--- config.mk ---
export PLATFORM = asap7
export DESIGN_NAME = tl_arbiter_a_flat
export DESIGN_NICKNAME = d
export VERILOG_FILES = /design/src/rtl/tl_arbiter_a_pkg.sv /design/src/rtl/tl_arbiter_a_if.sv /design/src/rtl/tl_arbiter_a_rr_picker.sv /design/src/rtl/tl_arbiter_a.sv /design/src/flat_wrapper.sv
export SDC_FILE = /design/constraint.sdc
export NUM_CORES = 1
export LEC_CHECK = 0
export BUFFER_PORTS_ARGS = -buffer_cell BUFx2_ASAP7_75t_R
export CAP_MARGIN = 10
export CORE_MARGIN = 3
export CORE_UTILIZATION = 55
export CORNER = BC
export DETAILED_ROUTE_END_ITERATION = 10
export HOLD_SLACK_MARGIN = 2.0
export PLACE_DENSITY = 0.89
export SLEW_MARGIN = 20
export SYNTH_ARGS = -nofsm -noshare
export SYNTH_HDL_FRONTEND = slang
export SYNTH_HIERARCHICAL = 1
export SYNTH_MINIMUM_KEEP_SIZE = 0
export SYNTH_SLANG_ARGS = --single-unit
--- constraint.sdc ---
# times in ps, capacitances in fF
create_clock -name clk_i -period 430 [get_ports clk_i]
set_input_delay 86 -clock clk_i [delete_from_list [all_inputs] [get_ports clk_i]]
set_output_delay 86 -clock clk_i [all_outputs]
set_load 2 [all_outputs]
--- src/rtl/tl_arbiter_a_pkg.sv ---
// TileLink A-channel helpers shared by the arbiter, its round-robin picker and
// any future channel arbiters: opcode encoding and beat-count arithmetic.
package tl_arbiter_a_pkg;

    localparam int unsigned TL_OPCODE_W = 3;

    typedef enum logic [TL_OPCODE_W-1:0] {
        PUT_FULL_DATA    = 3'd0,
        PUT_PARTIAL_DATA = 3'd1,
        ARITHMETIC_DATA  = 3'd2,
        LOGICAL_DATA     = 3'd3,
        GET              = 3'd4,
        INTENT           = 3'd5,
        ACQUIRE_BLOCK    = 3'd6,
        ACQUIRE_PERM     = 3'd7
    } tl_a_opcode_e;

    // Opcodes whose message carries a data payload on the A channel.
    function automatic logic tl_has_data(input logic [TL_OPCODE_W-1:0] opcode);
        return opcode inside {PUT_FULL_DATA, PUT_PARTIAL_DATA, ARITHMETIC_DATA, LOGICAL_DATA};
    endfunction

    // Number of A-channel beats a message occupies; only data-carrying
    // messages larger than one beat span more than one cycle.
    function automatic int unsigned tl_num_beats(input logic [TL_OPCODE_W-1:0] opcode,
                                                 input int unsigned size,
                                                 input int unsigned log_bb);
        if (tl_has_data(opcode) && (size > log_bb)) begin
            return 32'd1 << (size - log_bb);
        end
        return 32'd1;
    endfunction

endpackage

--- src/rtl/tl_arbiter_a_if.sv ---
// Bundle of the per-master request ports and the shared slave-side port of the
// A-channel arbiter. The master modport is the requester/slave environment,
// the slave modport is the arbiter itself.
interface tl_arbiter_a_if
    import tl_arbiter_a_pkg::*;
#(
    parameter int unsigned MASTER_NUM = 4,
    parameter int unsigned SIZE_WIDTH = 3,
    parameter type         DATA_T     = logic [0:0]
);
    localparam int unsigned IDX_W = (MASTER_NUM > 2) ? $clog2(MASTER_NUM) : 1;

    logic [MASTER_NUM-1:0]                  req_valid_i;
    logic [MASTER_NUM-1:0]                  req_ready_o;
    DATA_T [MASTER_NUM-1:0]                 req_data_i;
    logic [MASTER_NUM-1:0][TL_OPCODE_W-1:0] req_opcode_i;
    logic [MASTER_NUM-1:0][SIZE_WIDTH-1:0]  req_size_i;
    logic                                   oup_valid_o;
    logic                                   oup_ready_i;
    DATA_T                                  oup_data_o;
    logic [IDX_W-1:0]                       grant_idx_o;
    logic                                   busy_o;

    modport master (
        output req_valid_i, req_data_i, req_opcode_i, req_size_i, oup_ready_i,
        input  req_ready_o, oup_valid_o, oup_data_o, grant_idx_o, busy_o
    );

    modport slave (
        input  req_valid_i, req_data_i, req_opcode_i, req_size_i, oup_ready_i,
        output req_ready_o, oup_valid_o, oup_data_o, grant_idx_o, busy_o
    );

endinterface

--- src/rtl/tl_arbiter_a_rr_picker.sv ---
// Round-robin priority encoder: returns the first set request at or above ptr,
// wrapping past N-1 to 0. Works for any N >= 2, power of two or not.
module tl_rr_picker #(
    parameter int unsigned N     = 4,
    parameter int unsigned IDX_W = (N > 2) ? $clog2(N) : 1
) (
    input  logic [N-1:0]     req,
    input  logic [IDX_W-1:0] ptr,
    output logic [N-1:0]     onehot,
    output logic [IDX_W-1:0] idx,
    output logic             any
);

    assign any = |req;

    // Scan offsets from farthest to nearest so the nearest valid request wins.
    always_comb begin
        int c;
        c      = 0;
        onehot = '0;
        idx    = '0;
        for (int k = int'(N) - 1; k >= 0; k--) begin
            c = int'(ptr) + k;
            if (c >= int'(N)) begin
                c = c - int'(N);
            end
            if (req[c[IDX_W-1:0]]) begin
                onehot                 = '0;
                onehot[c[IDX_W-1:0]]   = 1'b1;
                idx                    = c[IDX_W-1:0];
            end
        end
    end

endmodule

--- src/rtl/tl_arbiter_a.sv ---
// Per-slave TileLink A-channel arbiter: round-robin between masters with the
// grant locked for the whole of a multi-beat burst, and the pick held while a
// presented first beat is being back-pressured.
//
// state | meaning
// IDLE  | message boundary; round-robin pick (or held pick while stalled)
// BURST | remaining beats of a multi-beat message from owner only
module tl_arbiter_a
    import tl_arbiter_a_pkg::*;
#(
    parameter int unsigned MASTER_NUM = 4,
    parameter int unsigned BEAT_BYTES = 8,
    parameter int unsigned SIZE_WIDTH = 3,
    parameter type         DATA_T     = logic [0:0]
) (
    input  logic          clk_i,
    input  logic          rst_i,
    tl_arbiter_a_if.slave bus
);

    localparam int unsigned LOG_BB  = $clog2(BEAT_BYTES);
    localparam int unsigned IDX_W   = (MASTER_NUM > 2) ? $clog2(MASTER_NUM) : 1;
    localparam int          CNT_RAW = (2 ** SIZE_WIDTH) - int'(LOG_BB);
    localparam int unsigned CNT_W   = (CNT_RAW > 1) ? CNT_RAW : 1;

    typedef enum logic {
        IDLE  = 1'b0,
        BURST = 1'b1
    } state_e;

    state_e                state;
    logic [IDX_W-1:0]      rr_ptr;
    logic [IDX_W-1:0]      owner;
    logic [IDX_W-1:0]      held_idx;
    logic [CNT_W-1:0]      beat_cnt;
    logic                  pend;
    logic                  busy_q;

    logic [MASTER_NUM-1:0] pick_onehot;
    logic [IDX_W-1:0]      pick_idx;
    logic                  pick_any;
    logic [IDX_W-1:0]      grant;
    logic                  oup_valid;
    logic                  hs;
    logic [MASTER_NUM-1:0] ready_vec;
    int unsigned           first_beats;
    logic                  multi;
    logic [CNT_W-1:0]      first_cnt;
    DATA_T                 data_mux;

    function automatic logic [IDX_W-1:0] wrap_inc(input logic [IDX_W-1:0] i);
        return (i == IDX_W'(MASTER_NUM - 1)) ? '0 : i + 1'b1;
    endfunction

    tl_rr_picker #(
        .N     (MASTER_NUM),
        .IDX_W (IDX_W)
    ) u_picker (
        .req    (bus.req_valid_i),
        .ptr    (rr_ptr),
        .onehot (pick_onehot),
        .idx    (pick_idx),
        .any    (pick_any)
    );

    // Grant source: burst owner, else held stalled pick, else fresh round-robin pick.
    always_comb begin
        grant     = rr_ptr;
        oup_valid = 1'b0;
        if (state == BURST) begin
            grant     = owner;
            oup_valid = bus.req_valid_i[owner];
        end else if (pend) begin
            grant     = held_idx;
            oup_valid = bus.req_valid_i[held_idx];
        end else if (pick_any) begin
            grant     = pick_idx;
            oup_valid = 1'b1;
        end
    end

    // Ready goes back only to the granted master, and only when it can complete.
    always_comb begin
        ready_vec = '0;
        if ((state == IDLE) && !pend) begin
            ready_vec = pick_onehot;
        end else begin
            ready_vec[grant] = 1'b1;
        end
        if (!hs) begin
            ready_vec = '0;
        end
    end

    // First-beat decode of the granted message; ignored once inside a burst.
    always_comb begin
        first_beats = tl_num_beats(bus.req_opcode_i[grant], 32'(bus.req_size_i[grant]), LOG_BB);
        multi       = first_beats > 32'd1;
        first_cnt   = CNT_W'(first_beats - 32'd1);
        data_mux    = bus.req_data_i[grant];
    end

    assign hs              = oup_valid & bus.oup_ready_i;
    assign bus.oup_valid_o = oup_valid;
    assign bus.oup_data_o  = data_mux;
    assign bus.grant_idx_o = grant;
    assign bus.req_ready_o = ready_vec;
    assign bus.busy_o      = busy_q;

    // Arbitration FSM: message boundaries advance rr_ptr, bursts lock the owner.
    always_ff @(posedge clk_i or negedge rst_i) begin
        if (!rst_i) begin
            state    <= IDLE;
            rr_ptr   <= '0;
            owner    <= '0;
            held_idx <= '0;
            beat_cnt <= '0;
            pend     <= 1'b0;
            busy_q   <= 1'b0;
        end else begin
            case (state)
                IDLE: begin
                    // Re-evaluated every cycle so a withdrawn request cannot wedge the pick.
                    pend     <= oup_valid & ~bus.oup_ready_i;
                    held_idx <= grant;
                    if (hs) begin
                        if (multi) begin
                            state    <= BURST;
                            owner    <= grant;
                            beat_cnt <= first_cnt;
                            busy_q   <= 1'b1;
                        end else begin
                            rr_ptr <= wrap_inc(grant);
                        end
                    end
                end
                BURST: begin
                    if (hs) begin
                        beat_cnt <= beat_cnt - 1'b1;
                        if (beat_cnt == CNT_W'(1)) begin
                            state  <= IDLE;
                            busy_q <= 1'b0;
                            rr_ptr <= wrap_inc(owner);
                        end
                    end
                end
                default: state <= IDLE;
            endcase
        end
    end

endmodule
--- src/flat_wrapper.sv ---
// flat-port wrapper written by rule: the top's interface ports become plain ports
module tl_arbiter_a_flat import tl_arbiter_a_pkg::*;
#(
    parameter int unsigned MASTER_NUM = 4,
    parameter int unsigned BEAT_BYTES = 8,
    parameter int unsigned SIZE_WIDTH = 3,
    parameter type         DATA_T     = logic [0:0]
)
  (clk_i, rst_i, bus_req_valid_i, bus_req_data_i, bus_req_opcode_i, bus_req_size_i, bus_oup_ready_i, bus_req_ready_o, bus_oup_valid_o, bus_oup_data_o, bus_grant_idx_o, bus_busy_o);
  tl_arbiter_a_if #(.MASTER_NUM(MASTER_NUM), .SIZE_WIDTH(SIZE_WIDTH), .DATA_T(DATA_T)) bus_i ();
  input  logic clk_i;
  input  logic rst_i;
  input wire logic [$bits(bus_i.req_valid_i)-1:0] bus_req_valid_i;
  input wire logic [$bits(bus_i.req_data_i)-1:0] bus_req_data_i;
  input wire logic [$bits(bus_i.req_opcode_i)-1:0] bus_req_opcode_i;
  input wire logic [$bits(bus_i.req_size_i)-1:0] bus_req_size_i;
  input wire logic [$bits(bus_i.oup_ready_i)-1:0] bus_oup_ready_i;
  output wire logic [$bits(bus_i.req_ready_o)-1:0] bus_req_ready_o;
  output wire logic [$bits(bus_i.oup_valid_o)-1:0] bus_oup_valid_o;
  output wire logic [$bits(bus_i.oup_data_o)-1:0] bus_oup_data_o;
  output wire logic [$bits(bus_i.grant_idx_o)-1:0] bus_grant_idx_o;
  output wire logic [$bits(bus_i.busy_o)-1:0] bus_busy_o;
  assign bus_i.req_valid_i = bus_req_valid_i;
  assign bus_i.req_data_i = bus_req_data_i;
  assign bus_i.req_opcode_i = bus_req_opcode_i;
  assign bus_i.req_size_i = bus_req_size_i;
  assign bus_i.oup_ready_i = bus_oup_ready_i;
  assign bus_req_ready_o = bus_i.req_ready_o;
  assign bus_oup_valid_o = bus_i.oup_valid_o;
  assign bus_oup_data_o = bus_i.oup_data_o;
  assign bus_grant_idx_o = bus_i.grant_idx_o;
  assign bus_busy_o = bus_i.busy_o;
  tl_arbiter_a #(.MASTER_NUM(MASTER_NUM), .BEAT_BYTES(BEAT_BYTES), .SIZE_WIDTH(SIZE_WIDTH), .DATA_T(DATA_T)) u_core (.clk_i(clk_i), .rst_i(rst_i), .bus(bus_i));
endmodule
--- asap7_excerpts/config.mk ---
# From asap7/config.mk (excerpt)
# The design's config.mk overrides what is set with ?=.
export DONT_USE_CELLS          = *x1p*_ASAP7* *xp*_ASAP7*
export DONT_USE_CELLS          += SDF* ICG*
export MIN_ROUTING_LAYER       ?= M2
export MIN_CLK_ROUTING_LAYER   ?= M4
export MAX_ROUTING_LAYER       ?= M7
--- asap7_excerpts/tech.lef ---
# From asap7/lef/asap7_tech_1x_201209.lef (excerpt)
LAYER M2
  TYPE ROUTING ;
  DIRECTION HORIZONTAL ;
  WIDTH 0.018 ;
  PITCH 0.045 0.036 ;
END M2
LAYER M3
  TYPE ROUTING ;
  DIRECTION VERTICAL ;
  PITCH 0.036 ;
  WIDTH 0.018 ;
END M3
LAYER M4
  TYPE ROUTING ;
  DIRECTION HORIZONTAL ;
  PITCH 0.048 ;
  WIDTH 0.024 ;
END M4
LAYER M5
  TYPE ROUTING ;
  DIRECTION VERTICAL ;
  PITCH 0.048 ;
  WIDTH 0.024 ;
END M5
LAYER M6
  TYPE ROUTING ;
  DIRECTION HORIZONTAL ;
  PITCH 0.064 ;
  WIDTH 0.032 ;
END M6
LAYER M7
  TYPE ROUTING ;
  DIRECTION VERTICAL ;
  PITCH 0.064 ;
  WIDTH 0.032 ;
  TYPE ROUTING ;
  DIRECTION VERTICAL ;
END M7
# From asap7/lef/asap7sc7p5t_28_R_1x_220121a.lef (excerpt)
SITE asap7sc7p5t
  CLASS CORE ;
  SIZE 0.054 BY 0.270 ;
END asap7sc7p5t
--- asap7_excerpts/setRC.tcl ---
# From asap7/setRC.tcl (excerpt)
# Resistance in kohm and capacitance in fF, per um of wire. Final timing uses extracted values instead.
set_layer_rc -layer M2 -resistance 4.62311E-02 -capacitance 1.84542E-01
set_layer_rc -layer M3 -resistance 3.63251E-02 -capacitance 1.53955E-01
set_layer_rc -layer M4 -resistance 2.03083E-02 -capacitance 1.89434E-01
set_layer_rc -layer M5 -resistance 1.93005E-02 -capacitance 1.71593E-01
set_layer_rc -layer M6 -resistance 1.18619E-02 -capacitance 1.76146E-01
set_layer_rc -layer M7 -resistance 1.25311E-02 -capacitance 1.47030E-01
set_wire_rc -signal -resistance 3.23151E-02 -capacitance 1.73323E-01
set_wire_rc -clock -resistance 5.13971E-02 -capacitance 1.44549E-01
--- asap7_excerpts/cells.lib ---
/* Excerpt of the cell library that the flow read, with its values unchanged. Cells: for some kinds
   of gate, the type with the most total area after synthesis. Some cells of the worst setup path
   after synthesis are included. Delay tables are given for some arcs of that path. Where several
   tables fit an arc's edges, the slowest sets its delay; tables that set no delay on this path are
   left out. The other tables are samples, cut to their first index points. All files have the units
   and conditions of the first. Other cells, attributes and tables are omitted. */
/* asap7/lib/NLDM/asap7sc7p5t_AO_RVT_FF_nldm_211120.lib.gz */
library (asap7sc7p5t_AO_RVT_FF_nldm_211120) {
  delay_model : table_lookup;
  capacitive_load_unit (1,ff);
  leakage_power_unit : "1pW";
  time_unit : "1ps";
  voltage_unit : "1V";
  input_threshold_pct_fall : 50;
  input_threshold_pct_rise : 50;
  nom_temperature : 0;
  nom_voltage : 0.77;
  output_threshold_pct_fall : 50;
  output_threshold_pct_rise : 50;
  slew_lower_threshold_pct_fall : 10;
  slew_lower_threshold_pct_rise : 10;
  slew_upper_threshold_pct_fall : 90;
  slew_upper_threshold_pct_rise : 90;
  operating_conditions (PVT_0P77V_0C) {
    process : 1;
    temperature : 0;
    voltage : 0.77;
  }
  cell (AO21x1_ASAP7_75t_R) {
    area : 0.08748;
    leakage_power () {
      value : 82.0151;
    }
    pin (Y) {
      direction : output;
      function : "(A1 * A2) + (B)";
    }
    pin (A1) {
      direction : input;
      capacitance : 0.620008;
    }
    pin (A2) {
      direction : input;
      capacitance : 0.634173;
    }
    pin (B) {
      direction : input;
      capacitance : 0.634463;
    }
  }
}
/* asap7/lib/NLDM/asap7sc7p5t_INVBUF_RVT_FF_nldm_220122.lib.gz */
library (asap7sc7p5t_INVBUF_RVT_FF_nldm_211120) {
  lu_table_template (delay_template_7x7_x1) {
    variable_1 : input_net_transition;
    variable_2 : total_output_net_capacitance;
  }
  cell (BUFx6f_ASAP7_75t_R) {
    area : 0.1458;
    pin (Y) {
      direction : output;
      function : "A";
      timing () {
        related_pin : "A";
        timing_sense : positive_unate;
        timing_type : combinational;
        cell_fall (delay_template_7x7_x1) {
          index_1 ("5, 10, 20, 40, 80, 160, 320");
          index_2 ("2.88, 5.76, 11.52, 23.04, 46.08, 92.16, 184.32");
          values ( \
            "11.6621, 13.293, 16.0337, 20.8956, 30.1405, 48.369, 84.7359", \
            "13.3651, 14.9841, 17.745, 22.5971, 31.841, 50.0699, 86.4332", \
            "16.4406, 18.0847, 20.795, 25.6444, 34.9128, 53.1437, 89.5148", \
            "20.8547, 22.59, 25.426, 30.38, 39.6808, 57.9089, 94.2168", \
            "27.0463, 28.9333, 31.9833, 37.1106, 46.4456, 64.7215, 101.006", \
            "35.7222, 37.8226, 41.1084, 46.4533, 55.8543, 74.0139, 110.301", \
            "48.2373, 50.5824, 54.2681, 60.1279, 69.7688, 87.9994, 124.265" \
          );
        }
      }
    }
    pin (A) {
      direction : input;
      capacitance : 1.33316;
    }
  }
}
/* asap7/lib/NLDM/asap7sc7p5t_OA_RVT_FF_nldm_211120.lib.gz */
library (asap7sc7p5t_OA_RVT_FF_nldm_211120) {
  lu_table_template (delay_template_7x7_x1) {
    variable_1 : input_net_transition;
    variable_2 : total_output_net_capacitance;
  }
  cell (OA21x2_ASAP7_75t_R) {
    area : 0.10206;
    pin (Y) {
      direction : output;
      function : "(A1 * B) + (A2 * B)";
      timing () {
        related_pin : "B";
        timing_sense : positive_unate;
        timing_type : combinational;
        when : "(A1 * !A2)";
        cell_fall (delay_template_7x7_x1) {
          index_1 ("5, 10, 20, 40, 80, 160, 320");
          index_2 ("1.44, 2.88, 5.76, 11.52, 23.04, 46.08, 92.16");
          values ( \
            "12.4676, 14.6307, 18.3546, 25.2463, 38.6877, 65.4517, 118.922", \
            "14.1212, 16.2854, 20.017, 26.9148, 40.3613, 67.126, 120.6", \
            "17.225, 19.4093, 23.1649, 30.0666, 43.5334, 70.2897, 123.764", \
            "21.69, 24.0173, 27.8848, 34.8689, 48.3291, 75.099, 128.561", \
            "27.9384, 30.4455, 34.4915, 41.5522, 55.0825, 81.8697, 135.299", \
            "36.5596, 39.3269, 43.6932, 50.9602, 64.507, 91.2314, 144.748", \
            "48.8549, 52.0634, 56.8968, 64.5998, 78.3291, 105.145, 158.617" \
          );
        }
      }
    }
    pin (A1) {
      direction : input;
      capacitance : 0.618357;
    }
    pin (A2) {
      direction : input;
      capacitance : 0.64849;
    }
    pin (B) {
      direction : input;
      capacitance : 0.636321;
    }
  }
}
/* asap7/lib/NLDM/asap7sc7p5t_SIMPLE_RVT_FF_nldm_211120.lib.gz */
library (asap7sc7p5t_SIMPLE_RVT_FF_nldm_250407) {
  lu_table_template (delay_template_7x7) {
    variable_1 : input_net_transition;
    variable_2 : total_output_net_capacitance;
  }
  power_lut_template (power_template_7x7) {
    variable_1 : input_transition_time;
    variable_2 : total_output_net_capacitance;
  }
  cell (AND2x2_ASAP7_75t_R) {
    area : 0.08748;
    cell_leakage_power : 91.3895;
    leakage_power () {
      value : 91.3895;
    }
    pin (Y) {
      direction : output;
      function : "(A * B)";
      internal_power () {
        related_pin : "B";
        rise_power (power_template_7x7) {
          index_1 ("5, 10, 20");
          index_2 ("1.44, 2.88");
          values ( \
            "0.577474, 0.596758", \
            "0.568742, 0.585598", \
            "0.557753, 0.568179" \
          );
        }
      }
    }
    pin (A) {
      direction : input;
      capacitance : 0.565527;
    }
    pin (B) {
      direction : input;
      capacitance : 0.577011;
    }
  }
  cell (NAND2x1_ASAP7_75t_R) {
    area : 0.08748;
    pin (Y) {
      direction : output;
      function : "(!A) + (!B)";
      timing () {
        related_pin : "A";
        timing_sense : negative_unate;
        timing_type : combinational;
        cell_rise (delay_template_7x7) {
          index_1 ("5, 10, 20, 40, 80, 160, 320");
          index_2 ("0.72, 1.44, 2.88, 5.76, 11.52, 23.04, 46.08");
          values ( \
            "7.75494, 9.7572, 13.6493, 21.2951, 36.4812, 66.7706, 127.311", \
            "9.39398, 11.4082, 15.3268, 23.0008, 38.2052, 68.507, 129.047", \
            "12.2943, 14.6909, 18.764, 26.4519, 41.6977, 72.0438, 132.584", \
            "16.4925, 19.5726, 24.8797, 33.49, 48.736, 79.0879, 139.679", \
            "22.6271, 26.6672, 33.6571, 44.9163, 62.784, 93.2773, 153.858", \
            "31.9254, 37.2873, 46.4897, 61.2265, 84.8613, 121.191, 182.38", \
            "47.13, 54.009, 65.6682, 85.2453, 116.418, 164.373, 238.201" \
          );
        }
      }
    }
    pin (A) {
      direction : input;
      capacitance : 1.07898;
    }
    pin (B) {
      direction : input;
      capacitance : 1.08055;
    }
  }
}
/* asap7/lib/NLDM/asap7sc7p5t_SEQ_RVT_FF_nldm_220123.lib */
library (asap7sc7p5t_SEQ_RVT_FF_nldm_220123) {
  power_lut_template (passive_power_template_7x1) {
    variable_1 : input_transition_time;
  }
  cell (DFFASRHQNx1_ASAP7_75t_R) {
    area : 0.37908;
    leakage_power () {
      value : 190.671;
    }
    pin (QN) {
      direction : output;
      function : "IQN";
    }
    pin (CLK) {
      direction : input;
      capacitance : 0.503152;
      internal_power () {
        when : "(!D * !RESETN * !SETN * !QN)";
        rise_power (passive_power_template_7x1) {
          index_1 ("5, 10, 20");
          values ( \
            "0.3345, 0.32966, 0.324972" \
          );
        }
      }
    }
    pin (D) {
      direction : input;
      capacitance : 0.623429;
    }
    pin (RESETN) {
      direction : input;
      capacitance : 0.802909;
    }
    pin (SETN) {
      direction : input;
      capacitance : 1.16446;
    }
    ff (IQN,IQNN) {
      clear : "!SETN";
      clocked_on : "CLK";
      next_state : "!D";
      preset : "!RESETN";
    }
  }
}
; Yosys cells after proc, flatten, opt, wreduce, memory -nomap -nowiden
; Cells that the tools add are included.
[word_totals]
register_bits = 14
inputBits = 35
out_inout_bits = 9
wordCells = 140
[classes]
addsub = 12
n_lt_le_gt_ge = 18
n_eq_ne = 11
shifts = 1
mux = 72
n_bitwise = 4
n_reduce_logical = 15
[ops]
columns = operator, count
row1 = $mux W32, 2
row2 = $mux W2, 17
row3 = $gt A32 B1 Y1 const B, 1
row4 = $shl A1 B32 Y32 const A, 1
row5 = $mux W1, 24
row6 = $mux W4, 6
row7 = $lt A2 B3 Y1 const B, 7
row8 = $mux W5, 3
row9 = $bmux W1 S2, 7
row10 = $bmux W3 S2, 2
row11 = $demux W1 S2, 5
row12 = $ge A2 B1 Y1 const B, 5
row13 = $pmux W5 S2, 1
row14 = $sub A5 B1 Y5 const B, 2
row15 = $ge A3 B3 Y1 const B, 3
row16 = $reduce_and A4 Y1, 2
row17 = $sub A2 B1 Y2 const B, 4
row18 = $logic_and A1 B1 Y1, 7
row19 = $add A2 B2 Y3 const B, 2
row20 = $eq A3 B2 Y1 const B, 2
row21 = $mux W3, 2
row22 = $ne A2 B2 Y1 const B, 3
row23 = $reduce_and A3 Y1, 2
row24 = $eq A5 B1 Y1 const B, 1
row25 = other kinds (16), 22

; Longest topological paths before layout
[depth]
ltp_word = 23
depth_mapped = 16
mapped_depth_nobuf = 13

; Modules after synthesis
; Netlist, hierarchy kept.
[modules_own_cells]
columns = mod, instances, cells_per_inst, area_per_inst_um2, seq_area_each_um2
row1 = tl_arbiter_a, 1, 196, 22.745, 5.307
row2 = tl_rr_picker, 1, 33, 3.587, 0.000

; Worst setup path before layout
; OpenSTA, ideal clock, no wires.
[synth_path]
path_type = input-to-output
start = input bus_req_valid_i[0]
end = output bus_oup_data_o
t_arrival_ps = 294.8
t_required_ps = 344.0
path_slack_ps = 49.2
path_stages = 10
path_buffers = 1
path_cell_list = BUFx6f -> OR4x1 -> NAND2x1 -> NAND3x1 -> NAND3x1 -> OA21x2 -> INVx1 -> AND2x2 -> OR3x1 -> OA21x2
[synth_via]
elab_cells_between_ends = 18
classes_between = mux (17) / reduce/logical (1)
[synth_rtl]
columns = item, line_no
row1 = from (decl), flat_wrapper.sv:13  ; input wire logic [$bits(bus_i.req_valid_i)-1:0] bus_req_valid_i;
row2 = $reduce_or A4 Y1, tl_arbiter_a_rr_picker.sv:14  ; assign any = |req;
row3 = net u_core.pick_any, tl_arbiter_a.sv:41  ; logic pick_any;
row4 = $mux W2, tl_arbiter_a.sv:76  ; end else if (pick_any) begin
row5 = $mux W2, tl_arbiter_a.sv:73  ; end else if (pend) begin
row6 = $mux W2, tl_arbiter_a.sv:70  ; if (state == BURST) begin
row7 = net bus_grant_idx_o[1], flat_wrapper.sv:21  ; output wire logic [$bits(bus_i.grant_idx_o)-1:0] bus_grant_idx_o;
row8 = $bmux W1 S2, tl_arbiter_a.sv:100  ; data_mux = bus.req_data_i[grant];
row9 = $mux W1 (not written as such), tl_arbiter_a.sv:100
row10 = to (decl), flat_wrapper.sv:20  ; output wire logic [$bits(bus_i.oup_data_o)-1:0] bus_oup_data_o;
; The timed path passes the listed nets, and every way through them passes these cells. The select of a mux whose other input is x is not followed.

; Final worst setup path
[layout_path]
start = register u_core.rr_ptr[1]
end = output bus_oup_data_o
[layout_via]
elab_chain_len = 14
elab_cells_between_ends = 32
classes_between = add/sub (7) / order compare (4) / mux (21)
[layout_lines]
columns = item, line_no
row1 = from (decl), tl_arbiter_a.sv:32  ; logic [IDX_W-1:0] rr_ptr;
row2 = from (signal assigned), tl_arbiter_a.sv:133  ; rr_ptr <= wrap_inc(grant);
row3 = from (signal assigned), tl_arbiter_a.sv:143  ; rr_ptr <= wrap_inc(owner);
row4 = $add A2 B2 Y3, tl_arbiter_a_rr_picker.sv:23  ; c = int'(ptr) + k;
row5 = $ge A3 B3 Y1 / $sub A2 B1 Y2 (equally long branches), "tl_arbiter_a_rr_picker.sv:24, tl_arbiter_a_rr_picker.sv:25"
row6 = $mux W2, tl_arbiter_a_rr_picker.sv:24  ; if (c >= int'(N)) begin
row7 = $bmux W1 S2, tl_arbiter_a_rr_picker.sv:27  ; if (req[c[IDX_W-1:0]]) begin
row8 = $mux W1 (not written as such), tl_arbiter_a_rr_picker.sv:27
row9 = $mux W2 (3 in a row), tl_arbiter_a_rr_picker.sv:27
row10 = $mux W2 *, tl_arbiter_a_rr_picker.sv:27
row11 = net u_core.pick_idx[1], tl_arbiter_a.sv:40  ; logic [IDX_W-1:0] pick_idx;
row12 = $mux W2 *, tl_arbiter_a.sv:76
row13 = $mux W2 *, tl_arbiter_a.sv:73
row14 = $mux W2 *, tl_arbiter_a.sv:70
row15 = $bmux W1 S2 *, tl_arbiter_a.sv:100
row16 = $mux W1 (not written as such) *, tl_arbiter_a.sv:100
; The timed path passes the listed nets; every way through them passes the cells marked *. The select of a mux whose other input is x is not followed.

; Cells and area after synthesis, for the excerpt's cell types
[synth_cell_usage]
columns = cell, count, area_um2
row1 = DFFASRHQNx1, 14, 5.307
row2 = AND2x2, 28, 2.449
row3 = AO21x1, 24, 2.100
row4 = OA21x2, 14, 1.429
row5 = NAND2x1, 13, 1.137
row6 = BUFx6f, 5, 0.729
row7 = other types (31), 131, 13.180
row8 = all cells, 229, 26.331

; Worst setup path after synthesis, arc by arc
; OpenSTA, ideal clock, no wires.
[synth_path_start]
path_type = input-to-output
port_arrival_ps = 86.0
[synth_path_arcs]
columns = cell, arc, edges, input_transition_ps, fanout, load_cap_fF, cell_delay_ps
row1 = BUFx6f, A->Y, fall->fall, 0.0, 10, 9.84, 13.5
row2 = OR4x1, C->Y, fall->fall, 11.7, 5, 4.35, 37.8
row3 = NAND2x1, A->Y, fall->rise, 27.6, 6, 4.88, 26.7
row4 = NAND3x1, C->Y, rise->fall, 36.9, 5, 3.56, 16.3
row5 = NAND3x1, B->Y, fall->rise, 22.7, 2, 2.01, 18.6
row6 = OA21x2, B->Y, rise->rise, 23.9, 6, 4.20, 24.0
row7 = INVx1, A->Y, rise->fall, 17.3, 6, 5.04, 18.7
row8 = AND2x2, B->Y, fall->fall, 27.4, 1, 0.65, 19.3
row9 = OR3x1, C->Y, fall->fall, 5.9, 1, 0.63, 19.6
row10 = OA21x2, B->Y, fall->fall, 8.1, 1, 2.00, 14.3
[synth_path_end]
t_arrival_ps = 294.8
t_required_ps = 344.0
path_slack_ps = 49.2

==> results.yml <==
drt:
  wl_um: 621
  drc: 0
  m3WireLength_um: 282
  ant_nets: 0
  dr_wl_m4_um: 61
  wl_m2_um: 221
  vias_per_cell: 7.22
  firstDrtPassIters: 4
  vias: 2325
  drt_iter0_drc: 76
  wl_per_cell_um: 1.93
clock_tree:
  cts_max_level: 1
  cts_hold_buf: 0
  numCtsBuffers: 3
  cts_tree: "built"
  clkSlewWorstSetupHoldPaths_ps: 18
  clock-sinks: 14
  cts_setup_buffers: 0
  cts_resized: 0
  cts_root_buffer: "BUFx2"
  clockBufferDepth: 2
  clk_latency_ps: 31
placement:
  place_ws_ps: 19.8
  gp_congestion: 0.563
  dp_cells: 318
  placed_area_um2: 29.8
  io_buffers: 35
  hpwl_um: 513
power:
  finalPower_mw: 0.681
  p_leak_nw: 18.1
  max-vdd-ir-drop_mv: 4.41
  powerDensity_mw_per_mm2: 22500
logic_synthesis:
  synth_warnings: 34
  seq_area_frac_synth: 0.202
  yosys.area.top_type: "DFFASRHQNx1"
  synth_cell_types: 37
  yosys.area.top_type_share: 0.202
  syn_inst: 229
  synth-main-ff-cell: "DFFASRHQNx1"
  synthArstFlopShare: 1.00
  synth.area.top_cells: "DFFASRHQNx1 20%, AND2x2 9.3%, AO21x1 8.0%"
  synth.ff_latch_count: 14
  syn_avg_cell_area_um2: 0.115
  syn-cell-area_um2: 26.3
job:
  maxCapViolations: 0
timing:
  rsz0062_at_grt: "false"
  fmax_mhz: 2390
  finalCriticalPeriod_ps: 419
  fin_setup_tns_ps: 0
  final-setup-viol-count: 0
  layout_setup_ws_ps: 11.1
  hold_viol: 0
  slew-limit-headroom: 0.726
  slew_viol_final: 0
  timing.hold.ws_ps: 38.4
  skew_ps: 1.91
  worst_slew_pin_slew_ps: 87.8
  fin_crit_sh: 0.974
hold_path:
  hp-class: "flop to flop"
  hold_depth: 1
critical_path:
  crit_cells: 13
  critPathMaxStageDelay_ps: 44
  cp-end-kind: "output pin"
  worstPathMaxFanout: 11
  cp_slowest_cell: "DFFASRHQNx1"
  worstPathRequired_ps: 344
  path_cells: "INVx1, AO21x1, AO21x1, AOI22x1, NAND2x1, NAND3x1, NAND3x1, OA21x2, INVx1, AND2x2, OR3x1, OA21x2, BUFx2"
  start_kind: "flop"
  cp_top_family: "simple AND/OR/NAND/NOR gates"
  crit_arrival_ps: 333
  crit_type: "flop to output pin"
  cp_num_buf_inv: 3
  r2r_cells: 13
final_layout:
  final_layout_size_suffix_gt1_frac: 0.412
  utilization: 0.680
  nNetsFinal: 310
  stdcell_area_um2: 30.2
  syn_to_final_growth_pct: 14.7
  n_antenna_cell: 0
  stdcell_count: 322
global_route:
  grt_pass1_vias: 2037
  grtUsageTotal: 0.0432
  grt_pass1_wl_um: 969
  grt_max_degree: 17
  gr-total-overflow: 0
floorplanning:
  core_um2: 44.4
  die_area_um2: 167
  floorplan.die.height_um: 12.9
  initial_utilization: 0.593
  fp.dieW_um: 12.9
  io_pins: 44
  row_count: 24
run_status:
  status: "finished clean"
[registers in the layout (all words and copies together), names as in the netlist]
register / count
u_core/owner: 2
u_core/held_idx: 2
u_core/bus.busy_o: 1
u_core/state: 1
u_core/pend: 1
u_core/rr_ptr: 2
u_core/beat_cnt: 5
[cells in the mapped netlist, types with 2 or more instances]
| library cell | count |
|---|---|
| AND2x2 | 28 |
| AND2x4 | 3 |
| AND3x1 | 20 |
| AND4x1 | 5 |
| AO21x1 | 24 |
| AO221x1 | 2 |
| AO32x1 | 7 |
| AOI21x1 | 5 |
| AOI22x1 | 4 |
| BUFx2 | 5 |
| BUFx6f | 5 |
| DFFASRHQNx1 | 14 |
| INVx1 | 19 |
| INVx2 | 2 |
| NAND2x1 | 13 |
| NAND3x1 | 3 |
| NOR2x1 | 7 |
| OA211x2 | 11 |
| OA21x2 | 14 |
| OA22x2 | 2 |
| OAI21x1 | 7 |
| OR3x1 | 8 |
| OR4x1 | 6 |
| XNOR2x2 | 2 |
[layout make-up]
class | count | area (µm²)
tie | 14 | 0.612
clock buffer | 4 | 0.394
inverter | 23 | 1.21
multi-input combinational | 179 | 18.3
timing repair buffer | 40 | 2.99
fill | 254 | 14.2
tap | 48 | 1.40
sequential | 14 | 5.31
[cells by family after synthesis]
kind of cell / synth area share
buffers and inverters: 0.102
AO/OA/AOI/OAI: 0.333
XOR/XNOR: 0.0183
flip-flops: 0.202
AND/OR/NAND/NOR: 0.343
other: 0.00166
[layer usage]
layer  global-route usage  share of wire
M7                      0              0
M6                      0              0
M5                 0.0216          0.090
M4                 0.0115          0.098
M3                 0.0826           0.45
M2                 0.0941           0.36
[worst paths after layout]
check	from	to	slack, ps
min in group asynchronous	rst_i	u_core/beat_cnt[4]$_DFFE_PN0P_	57
min	u_core/bus.busy_o$_DFFE_PN0P_	u_core/bus.busy_o$_DFFE_PN0P_	38
max	u_core/rr_ptr[1]$_DFFE_PN0P_	bus_oup_data_o	11
max reg2reg	u_core/rr_ptr[1]$_DFFE_PN0P_	u_core/owner[1]$_DFFE_PN0P_	56
min reg2reg	u_core/bus.busy_o$_DFFE_PN0P_	u_core/bus.busy_o$_DFFE_PN0P_	38
max in group asynchronous	rst_i	u_core/beat_cnt[1]$_DFFE_PN0P_	363
[power breakdown]
| group | switching [mW] | leakage, nW | internal (mW) |
|---|---|---|---|
| logic | 0.254 | 16.2 | 0.259 |
| clock network | 0.0156 | 0.283 | 0.0198 |
| registers | 0.0458 | 1.66 | 0.0861 |
| total | 0.316 | 18.1 | 0.365 |
[cell usage in the layout, fill, tap and decap left out, drive strengths merged, types with 3 or more instances in the layout]
cell type   n
AND2       31
AND3       20
AND4        5
AO21       24
AO221       3
AO32        7
AOI21       5
AOI22       4
BUF        44
DFFASRHQN  14
INV        23
NAND2      14
NAND3       3
NOR2        7
OA21       14
OA211      11
OAI21       7
OR3         8
OR4         6
TIEHI      14
No activity file was read; power rests on OpenSTA's default activity.
